File: config.mk
export PLATFORM = ihp-sg13g2
export DESIGN_NAME = metro_gate_ctrl
export DESIGN_NICKNAME = d
export VERILOG_FILES = /design/src/rtl/metro_gate_pkg.sv /design/src/rtl/gate_timer.sv /design/src/rtl/metro_gate_ctrl.sv
export SDC_FILE = /design/constraint.sdc
export NUM_CORES = 1
export LEC_CHECK = 0
export BUFFER_PORTS_ARGS = -buffer_cell sg13g2_buf_2
export CAP_MARGIN = 20
export CORE_MARGIN = 20
export CORE_UTILIZATION = 43
export DETAILED_ROUTE_END_ITERATION = 10
export PLACE_DENSITY = 0.74
export SYNTH_ARGS = -nofsm -noshare
export SYNTH_HDL_FRONTEND = slang
export SYNTH_HIERARCHICAL = 1
export SYNTH_SLANG_ARGS = --single-unit
export TNS_END_PERCENT = 1
File: constraint.sdc
create_clock -name clk -period 1.2 [get_ports clk]
set_input_delay 0.24 -clock clk [delete_from_list [all_inputs] [get_ports clk]]
set_output_delay 0.24 -clock clk [all_outputs]
set_load 0.005 [all_outputs]
File: src/rtl/metro_gate_pkg.sv
// metro_gate_pkg: shared definitions for the metro access-gate controller.
//   gate_state_t : 3-bit controller state encoding, also exported on the debug port
//   timer_width  : width of the shared door/lockout down-counter
package metro_gate_pkg;

    typedef enum logic [2:0] {
        S_IDLE    = 3'd0,
        S_CHECK   = 3'd1,
        S_GRANTED = 3'd2,
        S_DENIED  = 3'd3,
        S_LOCKOUT = 3'd4
    } gate_state_t;

    // The one timer serves both the door window and the lockout window, so it
    // must hold the larger of the two reload values; never narrower than 1 bit.
    function automatic int timer_width(input int open_cycles, input int lockout_cycles);
        int longest;
        longest = (open_cycles > lockout_cycles) ? open_cycles : lockout_cycles;
        return (longest > 1) ? $clog2(longest) : 1;
    endfunction

endpackage

File: src/rtl/gate_timer.sv
// gate_timer: loadable down-counter that stops at zero.
//   clk, reset_n   : clock, asynchronous active-low reset (count clears to 0)
//   i_load         : load i_load_value (takes priority over counting)
//   i_load_value   : reload value
//   i_en           : count down by one while non-zero
//   o_zero         : count is zero (decoded from the register)
module gate_timer #(
    parameter int W = 4
) (
    input  logic         clk,
    input  logic         reset_n,
    input  logic         i_load,
    input  logic [W-1:0] i_load_value,
    input  logic         i_en,
    output logic         o_zero
);

    logic [W-1:0] r_count;

    always_ff @(posedge clk or negedge reset_n) begin
        if (!reset_n)
            r_count <= '0;
        else if (i_load)
            r_count <= i_load_value;
        else if (i_en && !o_zero)
            r_count <= r_count - W'(1);
    end

    assign o_zero = (r_count == '0);

endmodule

File: src/rtl/metro_gate_ctrl.sv
// metro_gate_ctrl: access-gate controller - checks a presented code against a
// valid range, opens the door for a bounded time, locks out after repeated failures.
//   clk, reset_n          : clock, asynchronous active-low reset
//   i_validate_code       : request strobe, taken only while o_code_ready=1
//   i_access_code         : code, captured with an accepted request
//   i_passenger_through   : door sensor, ends the open window early
//   o_code_ready          : controller is idle and will accept a request
//   o_open_access_door    : door actuator drive
//   o_access_denied       : one-cycle pulse per rejected code
//   o_locked_out          : lockout window active
//   o_state_out           : current state encoding (debug)
//   o_grant_count         : saturating count of grants since reset
module metro_gate_ctrl
    import metro_gate_pkg::*;
#(
    parameter int CODE_W         = 4,
    parameter int CODE_MIN       = 4,
    parameter int CODE_MAX       = 11,
    parameter int OPEN_CYCLES    = 16,
    parameter int MAX_FAILS      = 3,
    parameter int LOCKOUT_CYCLES = 64,
    parameter int CNT_W          = 16
) (
    input  logic              clk,
    input  logic              reset_n,
    input  logic              i_validate_code,
    input  logic [CODE_W-1:0] i_access_code,
    input  logic              i_passenger_through,
    output logic              o_code_ready,
    output logic              o_open_access_door,
    output logic              o_access_denied,
    output logic              o_locked_out,
    output logic [2:0]        o_state_out,
    output logic [CNT_W-1:0]  o_grant_count
);

    localparam int TW = timer_width(OPEN_CYCLES, LOCKOUT_CYCLES);
    localparam int FW = $clog2(MAX_FAILS + 1);

    gate_state_t       r_state;
    gate_state_t       w_next;
    logic [CODE_W-1:0] r_code;
    logic [FW-1:0]     r_fail_cnt;
    logic [FW-1:0]     w_fail_inc;
    logic [CNT_W-1:0]  r_grant_count;
    logic              r_code_ready;
    logic              r_open;
    logic              r_denied;
    logic              r_locked;
    logic              w_in_range;
    logic              w_grant;
    logic              w_zero;
    logic              w_load;
    logic              w_en;
    logic [TW-1:0]     w_load_value;

    assign w_in_range = (r_code >= CODE_W'(CODE_MIN)) && (r_code <= CODE_W'(CODE_MAX));
    assign w_grant    = (r_state == S_CHECK) && w_in_range;
    assign w_fail_inc = r_fail_cnt + FW'(1);

    // Both windows are loaded with N-1 on entry, so the state lasts N cycles
    // including the cycle where the timer reads zero.
    always_comb begin
        w_next       = r_state;
        w_load       = 1'b0;
        w_en         = 1'b0;
        w_load_value = TW'(OPEN_CYCLES - 1);
        case (r_state)
            S_IDLE:    w_next = i_validate_code ? S_CHECK : S_IDLE;
            S_CHECK: begin
                w_next = w_in_range ? S_GRANTED : S_DENIED;
                w_load = w_in_range;
            end
            S_GRANTED: begin
                w_next = (i_passenger_through || w_zero) ? S_IDLE : S_GRANTED;
                w_en   = !(i_passenger_through || w_zero);
            end
            S_DENIED: begin
                w_next       = (w_fail_inc == FW'(MAX_FAILS)) ? S_LOCKOUT : S_IDLE;
                w_load       = (w_fail_inc == FW'(MAX_FAILS));
                w_load_value = TW'(LOCKOUT_CYCLES - 1);
            end
            S_LOCKOUT: begin
                w_next = w_zero ? S_IDLE : S_LOCKOUT;
                w_en   = !w_zero;
            end
            default:   w_next = S_IDLE;
        endcase
    end

    gate_timer #(
        .W(TW)
    ) u_timer (
        .clk          (clk),
        .reset_n      (reset_n),
        .i_load       (w_load),
        .i_load_value (w_load_value),
        .i_en         (w_en),
        .o_zero       (w_zero)
    );

    // Outputs are registered from the next state so they line up with r_state
    // and never see the inputs combinationally.
    always_ff @(posedge clk or negedge reset_n) begin
        if (!reset_n) begin
            r_state       <= S_IDLE;
            r_code        <= '0;
            r_fail_cnt    <= '0;
            r_grant_count <= '0;
            r_code_ready  <= 1'b1;
            r_open        <= 1'b0;
            r_denied      <= 1'b0;
            r_locked      <= 1'b0;
        end else begin
            r_state      <= w_next;
            r_code_ready <= (w_next == S_IDLE);
            r_open       <= (w_next == S_GRANTED);
            r_denied     <= (w_next == S_DENIED);
            r_locked     <= (w_next == S_LOCKOUT);
            if (r_state == S_IDLE && i_validate_code)
                r_code <= i_access_code;
            if (w_grant) begin
                r_fail_cnt <= '0;
                if (r_grant_count != '1)
                    r_grant_count <= r_grant_count + CNT_W'(1);
            end else if (r_state == S_DENIED)
                r_fail_cnt <= w_fail_inc;
            else if (r_state == S_LOCKOUT && w_zero)
                r_fail_cnt <= '0;
        end
    end

    assign o_code_ready       = r_code_ready;
    assign o_open_access_door = r_open;
    assign o_access_denied    = r_denied;
    assign o_locked_out       = r_locked;
    assign o_state_out        = r_state;
    assign o_grant_count      = r_grant_count;

endmodule

-- Word-level counts from Yosys, hierarchy flattened
Index checks and enable logic that the tools add are counted.
- divide/modulo/power cells: 0
- equal/unequal tests: 9
- reduce and logical (&&, ||, !) cells: 14
- shift-type cells: 0
- $lt $le $gt $ge: 2
- bitwise gates (word level): 0
- multiplexer cells: 14
- $mul: 0
- add/sub/neg operators: 3
- operator list (operator ; number):
    $mux W6 ; 3
    $add A16 B1 Y16 const B ; 1
    $ne A16 B16 Y1 const B ; 1
    $pmux W3 S5 ; 1
    $eq A3 B2 Y1 const B ; 4
    $mux W2 ; 4
    $eq A3 B3 Y1 const B ; 2
    $logic_not A3 Y1 ; 2
    $logic_not A6 Y1 ; 1
    $mux W3 ; 2
    $sub A6 B1 Y6 const B ; 1
    $logic_and A1 B1 Y1 ; 5
    $ge A4 B3 Y1 const B ; 1
    $le A4 B4 Y1 const B ; 1
    $pmux W1 S2 ; 2
    $eq A3 B1 Y1 const B ; 1
    $reduce_bool A3 Y1 ; 1
    $add A2 B1 Y2 const B ; 1
    $eq A2 B2 Y1 const B ; 1
    $logic_not A1 Y1 ; 2
    $mux W1 ; 2
    $reduce_and A2 Y1 ; 1
    $reduce_bool A2 Y1 ; 1
    $logic_or A1 B1 Y1 ; 1
- memory bits (read-only): 0
- register bits after elaboration: 35
- output and inout bits: 23
- input bits: 8
- RAM bits: 0
- memories: 0
- logic and storage cells: 51
- latch bits: 0

-- Depth between registers and ports, before layout
Gate-level depths: netlist of the first run.
- depth in word-level cells: 7
- depth in mapped cells: 8
- gate-level depth less buffers: 7

-- By module
Netlist of the first run, hierarchy kept.
- modules (own cells, without submodules) (module ; sequential area each (um2) ; area each (um2) ; cells each ; times used):
    metro_gate_ctrl ; 1273.7 ; 2380.5 ; 132 ; 1
    gate_timer ; 293.9 ; 691.2 ; 45 ; 1

-- Worst setup path after synthesis of the first run
Ideal clock, no wire load.
- kind: register -> register
- start point: register r_state[1], in the netlist o_state_out[1]
- end point: register u_timer.r_count[1]
- clock period less this slack: 1.201 ns
- path slack: -0.001 ns
- arrival: 1.073 ns
- stages on the path, launching flop included: 9
- setup time: 0.128 ns
- buffers on the path: 1
- required time: 1.072 ns
- path through: dfrbpq_1 > nand3b_1 > inv_1 > and3_1 > nand2b_1 > buf_1 > nor2b_1 > a22oi_1 > o21ai_1
- elaborated cells between the ends (all ways): 9
- classes of those cells: eq/ne: 4; mux: 3; reduce/logical: 2
- RTL lines (element ; RTL line ; source):
    start: declaration ; metro_gate_ctrl.sv:40 ; gate_state_t r_state;
    start signal: assignment ; metro_gate_ctrl.sv:115 ; r_state <= w_next;
    $eq A3 B2 Y1 or $eq A3 B1 Y1 (tied branches) ; metro_gate_ctrl.sv:68 ; case (r_state)
    $pmux W1 S2 (*) ; metro_gate_ctrl.sv:68 ;
    named net w_load ; metro_gate_ctrl.sv:53 ; logic w_load;
    $mux W6 or $reduce_bool A2 Y1 (tied branches) ; - ;
    end signal: assignment ; gate_timer.sv:24 ; r_count <= i_load_value;
    end signal: assignment ; gate_timer.sv:26 ; r_count <= r_count - W'(1);
    end: declaration ; gate_timer.sv:18 ; logic [W-1:0] r_count;
The timed path passes the listed nets; every way through them passes the cells marked *.
A chain may end at the register's enable or synchronous reset.

-- Final worst setup path of the first run
- start point: register u_timer.r_count[2]
- end point: register u_timer.r_count[4]
- longest elaborated chain between the ends: 6
- elaborated cells between the ends (all ways): 10
- classes of those cells: add/sub: 1; mux: 3; reduce/logical: 6
- RTL lines (element ; RTL line ; source):
    $logic_not A6 Y1 (*) ; gate_timer.sv:29 ; assign o_zero = (r_count == '0);
    named net w_zero ; metro_gate_ctrl.sv:52 ; logic w_zero;
    $logic_or A1 B1 Y1 ; metro_gate_ctrl.sv:76 ; w_en = !(i_passenger_through || w_zero);
    $logic_not A1 Y1 ; metro_gate_ctrl.sv:76 ;
    $pmux W1 S2 (*) ; metro_gate_ctrl.sv:68 ;
    named net w_en ; metro_gate_ctrl.sv:54 ; logic w_en;
    $logic_and A1 B1 Y1 (*) ; gate_timer.sv:25 ; else if (i_en && !o_zero)
    $reduce_bool A2 Y1 (no line) (*) ; - ;
The timed path passes the listed nets; every way through them passes the cells marked *. The select of a mux whose other input is x is not followed.

==> impl_metrics.json, run 1 <==
{
  "grt.total_usage": 0.05009,
  "finalSetupTns_ns": 0,
  "placed_area_mm2": 0.003522,
  "die_y_um": 124.5,
  "ys.flop_type": "dfrbpq_1",
  "grt_pass1_vias": 1472,
  "viasPerCell": 5.819,
  "layout-drive-gt1-share": 0.2008,
  "port_buffers": 28,
  "routed_wirelength_um": 5107,
  "fin_skew_ns": 0.006384,
  "required_ns": 1.31,
  "die_w_um": 124.5,
  "final.min_clock_period_ns": 1.163,
  "route.vias.total": 1449,
  "synth_most_common_cell": "dfrbpq_1",
  "avgSynthCellArea_um2": 17.35,
  "slew_violations": 0,
  "core_area_mm2": 0.006668,
  "cts_max_level": 3,
  "clockBufferDepth": 2,
  "worstPathMaxFanout": 6,
  "max_freq_mhz": 859.5,
  "syn_to_final_growth_pct": 20.50,
  "synthTopCellsByArea": "dfrbpq_1 51%, mux2_1 4.1%, o21ai_1 3.5%",
  "fin_crit_sh": 0.9695,
  "reg2reg_to": "u_timer/r_count[4]$_DFFE_PN0P_",
  "synth.top_cell.area_share": 0.5104,
  "syn-instance-count": 177,
  "io_pins": 31,
  "tap_cells": 0,
  "drv_fanout": 0,
  "detail_route.wl_per_cell_um": 20.51,
  "gp_congestion": 0.4977,
  "hpwl_um": 3964,
  "drt_iter0_drc": 79,
  "rsz0062_at_grt": "true",
  "grt_overflow_total": 0,
  "diodes": 0,
  "arrival_ns": 1.28,
  "power_density_mw_per_mm2": 969.0,
  "grt_max_degree": 9,
  "cts.sinks": 32,
  "synth_largest_area_cell": "dfrbpq_1",
  "cts.clk_slew.worst_paths_ns": 0.04,
  "r2r_cells": 7,
  "tightestPinTransition_ns": 0.2675,
  "drc": 0,
  "ant_nets": 0,
  "hold_viol": 0,
  "grt_pass1_wl_um": 8568,
  "yosys_warnings": 4,
  "r2r_slack_ns": 0.04,
  "ir_drop_v": 0.01094,
  "holdCritStartpoint": "i_access_code[3]",
  "fin_util": 0.5551,
  "p_total_mw": 3.587,
  "syn_area_mm2": 0.003072,
  "start_util": 0.4607,
  "rows": 21,
  "status": "complete, no violations",
  "maxCapViolations": 0,
  "r2r-start": "u_timer/r_count[2]$_DFFE_PN0P_",
  "cts_made_buffers": 9,
  "min_path_type": "in2reg",
  "setup_viol": 0,
  "design_area_mm2": 0.003701,
  "min_to": "r_code[3]$_DFFE_PN0P_",
  "drt-pass1-iter-count": 4,
  "yosysUniqueCellTypes": 31,
  "cp-start-kind": "flop",
  "yosys-top-cells-count": "32 x dfrbpq_1, 12 x inv_1, 12 x o21ai_1",
  "fin_nets": 259,
  "dieArea_mm2": 0.01551,
  "worstSkewPairLatency_ns": 0.23,
  "worst-setup-path-type": "reg2reg",
  "power.leakage_nw": 201.7,
  "antenna_found_initial": 0,
  "ys_ff_latch": 32,
  "end_kind": "flop",
  "min_path_cells": 2,
  "cts_tree": "done",
  "slew_headroom": 0.8933,
  "ys_seq_area_frac": 0.5104,
  "root_buffer": "buf_4"
}
==> state kept, by name, indices dropped and copies added, names as in the netlist, 2 cells and up <==
signal,flops
r_fail_cnt,2
o_state_out,2
r_code,2
o_grant_count,16
u_timer/r_count,6
==> cells in the final DEF, fill, tap and decap left out, types with 5 or more instances in the layout <==
cell and instances:
buf_1 34, dfrbpq_1 31, buf_2 30, inv_1 12, o21ai_1 12, nand2_1 11
buf_4 10, nand2b_1 9, nand3_1 8, nand4_1 8, nor2_1 7, mux2_1 7
and3_1 6, nor3_1 6, a21oi_1 6, nor2b_1 5
==> power breakdown <==
part / switching, mW / internal [mW]
clock network: 0.242 / 0.273
registers: 0.112 / 1.87
logic: 0.542 / 0.544
==> cells by family after synthesis <==
| kind of cell | after synthesis | synth area share |
|---|---|---|
| simple gates | 92 | 0.3083 |
| flops | 32 | 0.5104 |
| other cells | 1 | 0.002363 |
| mux | 7 | 0.04135 |
| xor+xnor | 4 | 0.01890 |
| buf+inv | 17 | 0.04371 |
| compound gates | 24 | 0.07498 |
==> cell type report <==
class | instances | area (um2)
clock buffers | 9 | 130.6
inverters | 12 | 65.32
flip-flops and latches | 32 | 1569
tie cells | 4 | 29.03
fillers | 377 | 2967
repair buffers | 65 | 533.4
multi-input cells | 127 | 1373
==> what timing repair did <==
action                                  in CTS  in global routing
pin swaps                                    0                  3
setup buffers                                1                  3
gates cloned                                 0                  0
hold endpoints to repair                     0                  0
hold buffers                                 0                  0
gates resized for setup                      0                  4
endpoints found under the setup margin       1                  5
==> layer usage <==
layer	wire length [um]	global-route usage
Metal3	2500	0.08582
Metal4	68	0
Metal5	0	0
Metal2	2538	0.1183
==> critical path, cell delays in order, from the launching register on <==
cell and delay (ns):
dfrbpq_1 0.18, or3_2 0.19, nor4_2 0.20, or2_1 0.15, a21oi_2 0.06, nand2b_2 0.08
or4_1 0.09, and3_1 0.11
==> through the flow <==
stage	hold WS [ns]	worst slack [ns]	instances
6_report	0.2078	0.03658	249
5_1_grt	0.1854	-0.02806	249
4_1_cts	0.1974	0.04075	246
3_5_place_dp	0.2951	0.007593	236
3_3_place_gp	0.2850	0.02656	236
2_1_floorplan	0.2765	0.04153	180
==> worst max-delay path by stage <==
stage,to,from,slack [ns]
5_1_grt,r_fail_cnt[1]$_DFFE_PN0P_,u_timer/r_count[2]$_DFFE_PN0P_,-0.03
3_3_place_gp,u_timer/r_count[0]$_DFFE_PN0P_,o_locked_out$_DFF_PN0_,0.03
6_report,u_timer/r_count[4]$_DFFE_PN0P_,u_timer/r_count[2]$_DFFE_PN0P_,0.04
2_1_floorplan,u_timer/r_count[1]$_DFFE_PN0P_,o_state_out[1]$_DFF_PN0_,0.04
3_5_place_dp,u_timer/r_count[0]$_DFFE_PN0P_,o_locked_out$_DFF_PN0_,0.008
4_1_cts,u_timer/r_count[4]$_DFFE_PN0P_,u_timer/r_count[2]$_DFFE_PN0P_,0.04
Note: power is estimated with default switching activity, not from simulation.
==> inputs of run 2 (changes only) <==
- GPL_TIMING_DRIVEN: unset -> 0
==> run 2 against run 1 <==
Clock power decreased by 0.8%. Global-route usage rose by 0.13 points. Total power is 6.4% higher. Design area increased by 5.6%. Worst hold slack improved by 0.0051 ns. Via count up 3.3%. Fmax decreased by 2.4%. First-iteration DRC count is 29% lower. Clock skew shrank 0.0019 ns. Highest routed layer unchanged. Critical endpoint is now u_timer/r_count[1]$_DFFE_PN0P_. Clock-buffer cell count stayed put.
==> impl_metrics.json, run 2 (synthesized netlist as in run 1, its figures left out) <==
{
  "final_common_cell": "buf_1",
  "grt_pass1_vias": 1488,
  "fin_crit_sh": 0.9936,
  "final.min_clock_period_ns": 1.192,
  "viasPerCell": 5.780,
  "cts_made_buffers": 9,
  "clkPwrFrac": 0.134,
  "arrival_ns": 1.29,
  "maxCapViolations": 0,
  "cp-start-kind": "flop",
  "power_density_mw_per_mm2": 976.9,
  "syn_to_final_growth_pct": 27.23,
  "p_sw_mw": 0.9570,
  "worst-setup-path-type": "reg2reg",
  "ir_drop_v": 0.006188,
  "grt.total_usage": 0.05139,
  "cts.sinks": 32,
  "min_path_type": "in2reg",
  "cts_hold_repair.buffers": 0,
  "setup_viol": 0,
  "port_buffers": 28,
  "end_kind": "flop",
  "cts_max_level": 3,
  "route.vias.total": 1497,
  "dieArea_mm2": 0.01551,
  "dr_wl_metal4_um": 58,
  "drc": 0,
  "io_pins": 31,
  "ant_nets": 0,
  "worstSkewPairLatency_ns": 0.22,
  "hold-worst-slack_ns": 0.2129,
  "drt-pass1-iter-count": 4,
  "grt_max_degree": 9,
  "required_ns": 1.30,
  "clockBufferDepth": 2,
  "seqPwrFrac": 0.539,
  "start_util": 0.4607,
  "die_w_um": 124.5,
  "wl_metal3_um": 2538,
  "core_area_mm2": 0.006668,
  "tightestPinTransition_ns": 0.4505,
  "fin_util": 0.5861,
  "hold_viol": 0,
  "final_cell_mix": "37 x buf_1, 31 x buf_2, 23 x dfrbpq_1",
  "slew_headroom": 0.8203,
  "hpwl_um": 3908,
  "detail_route.wl_per_cell_um": 21.89,
  "status": "complete, no violations",
  "diodes": 0,
  "rows": 21,
  "layout-drive-gt1-share": 0.2510,
  "cts_tree": "done",
  "switching_share": 0.2506,
  "cts.clk_slew.worst_paths_ns": 0.04,
  "intPower_mw": 2.861,
  "routedLengthmetal2_um": 3073,
  "power.share.combinational": 0.327,
  "fin_skew_ns": 0.004469,
  "largest_reg_flops": 16,
  "slew_violations": 0,
  "max_freq_mhz": 838.7,
  "drv_fanout": 0,
  "grt_overflow_total": 0,
  "die_y_um": 124.5,
  "tap_cells": 0,
  "routed_wirelength_um": 5670,
  "gp_congestion": 0.5022,
  "rsz0062_at_grt": "true",
  "worstPathMaxFanout": 4,
  "antenna_found_initial": 0,
  "power.leakage_nw": 195.4,
  "fin_nets": 269,
  "root_buffer": "buf_4",
  "r2r_slack_ns": 0.008,
  "grt_pass1_wl_um": 8992,
  "drt_iter0_drc": 56
}
run 2: area by class of cell:
type / count / area, um2
buffer: 4 / 63.50
clock buffer: 9 / 130.6
timing repair buffer: 71 / 664.1
tie: 4 / 29.03
inverter: 12 / 65.32
multi-input combinational: 127 / 1372
sequential: 32 / 1584
fill: 364 / 2760
run 2: power by group through the flow:
stage          sequential, mW  combinational [mW]  clock, mW
2_1_floorplan            2.04               0.648          0
3_3_place_gp             2.08               0.868          0
6_report                 2.06                1.25      0.511
3_5_place_dp             2.06               0.939          0
5_1_grt                  2.09                1.37      0.567
4_1_cts                  2.07                1.08      0.529
run 2: critical path: stages (launching register included):
cell,delay [ns]
dfrbpq_2,0.19
or3_2,0.19
nor4_2,0.16
buf_1,0.12
buf_1,0.07
buf_1,0.06
buf_1,0.06
buf_1,0.06
buf_1,0.08
o21ai_1,0.07
run 2: per-stage QoR:
stage | TNS (ns) | cells | setup slack, ns | total power, mW | cell area [um2]
after detailed placement | -3.217 | 219 | -0.4287 | 3.000 | 3429
final | 0 | 259 | 0.007673 | 3.818 | 3908
after global placement | -0.8306 | 208 | -0.1627 | 2.946 | 3349
after CTS | 0 | 249 | 0.0005801 | 3.683 | 3763
after floorplan | 0 | 180 | 0.04153 | 2.684 | 3095
after global routing | -0.1615 | 259 | -0.03333 | 4.026 | 3908
run 2: path summary, 6_finish.rpt:
path                                           startpoint                             end  depth (start not counted)
max                        u_timer/r_count[0]$_DFFE_PN0P_  u_timer/r_count[1]$_DFFE_PN0P_                          9
min                                      i_access_code[2]           r_code[2]$_DFFE_PN0P_                          2
max reg2reg                u_timer/r_count[0]$_DFFE_PN0P_  u_timer/r_count[1]$_DFFE_PN0P_                          9
min reg2reg                 o_grant_count[13]$_DFFE_PN0P_   o_grant_count[13]$_DFFE_PN0P_                          1
max in group asynchronous                         reset_n   o_grant_count[13]$_DFFE_PN0P_                          4
min in group asynchronous                         reset_n  u_timer/r_count[3]$_DFFE_PN0P_                          2
run 2: what timing repair did:
action,in CTS,in global routing
pin swaps,7,11
endpoints found under the hold margin,0,0
endpoints found under the setup margin,18,18
resized for setup,16,12
setup buffers,22,12
run 2: metal layers:
layer,GRT usage,share of wire
Metal5,0,0
Metal4,0,0.010
Metal3,0.08422,0.45
Metal2,0.1264,0.54
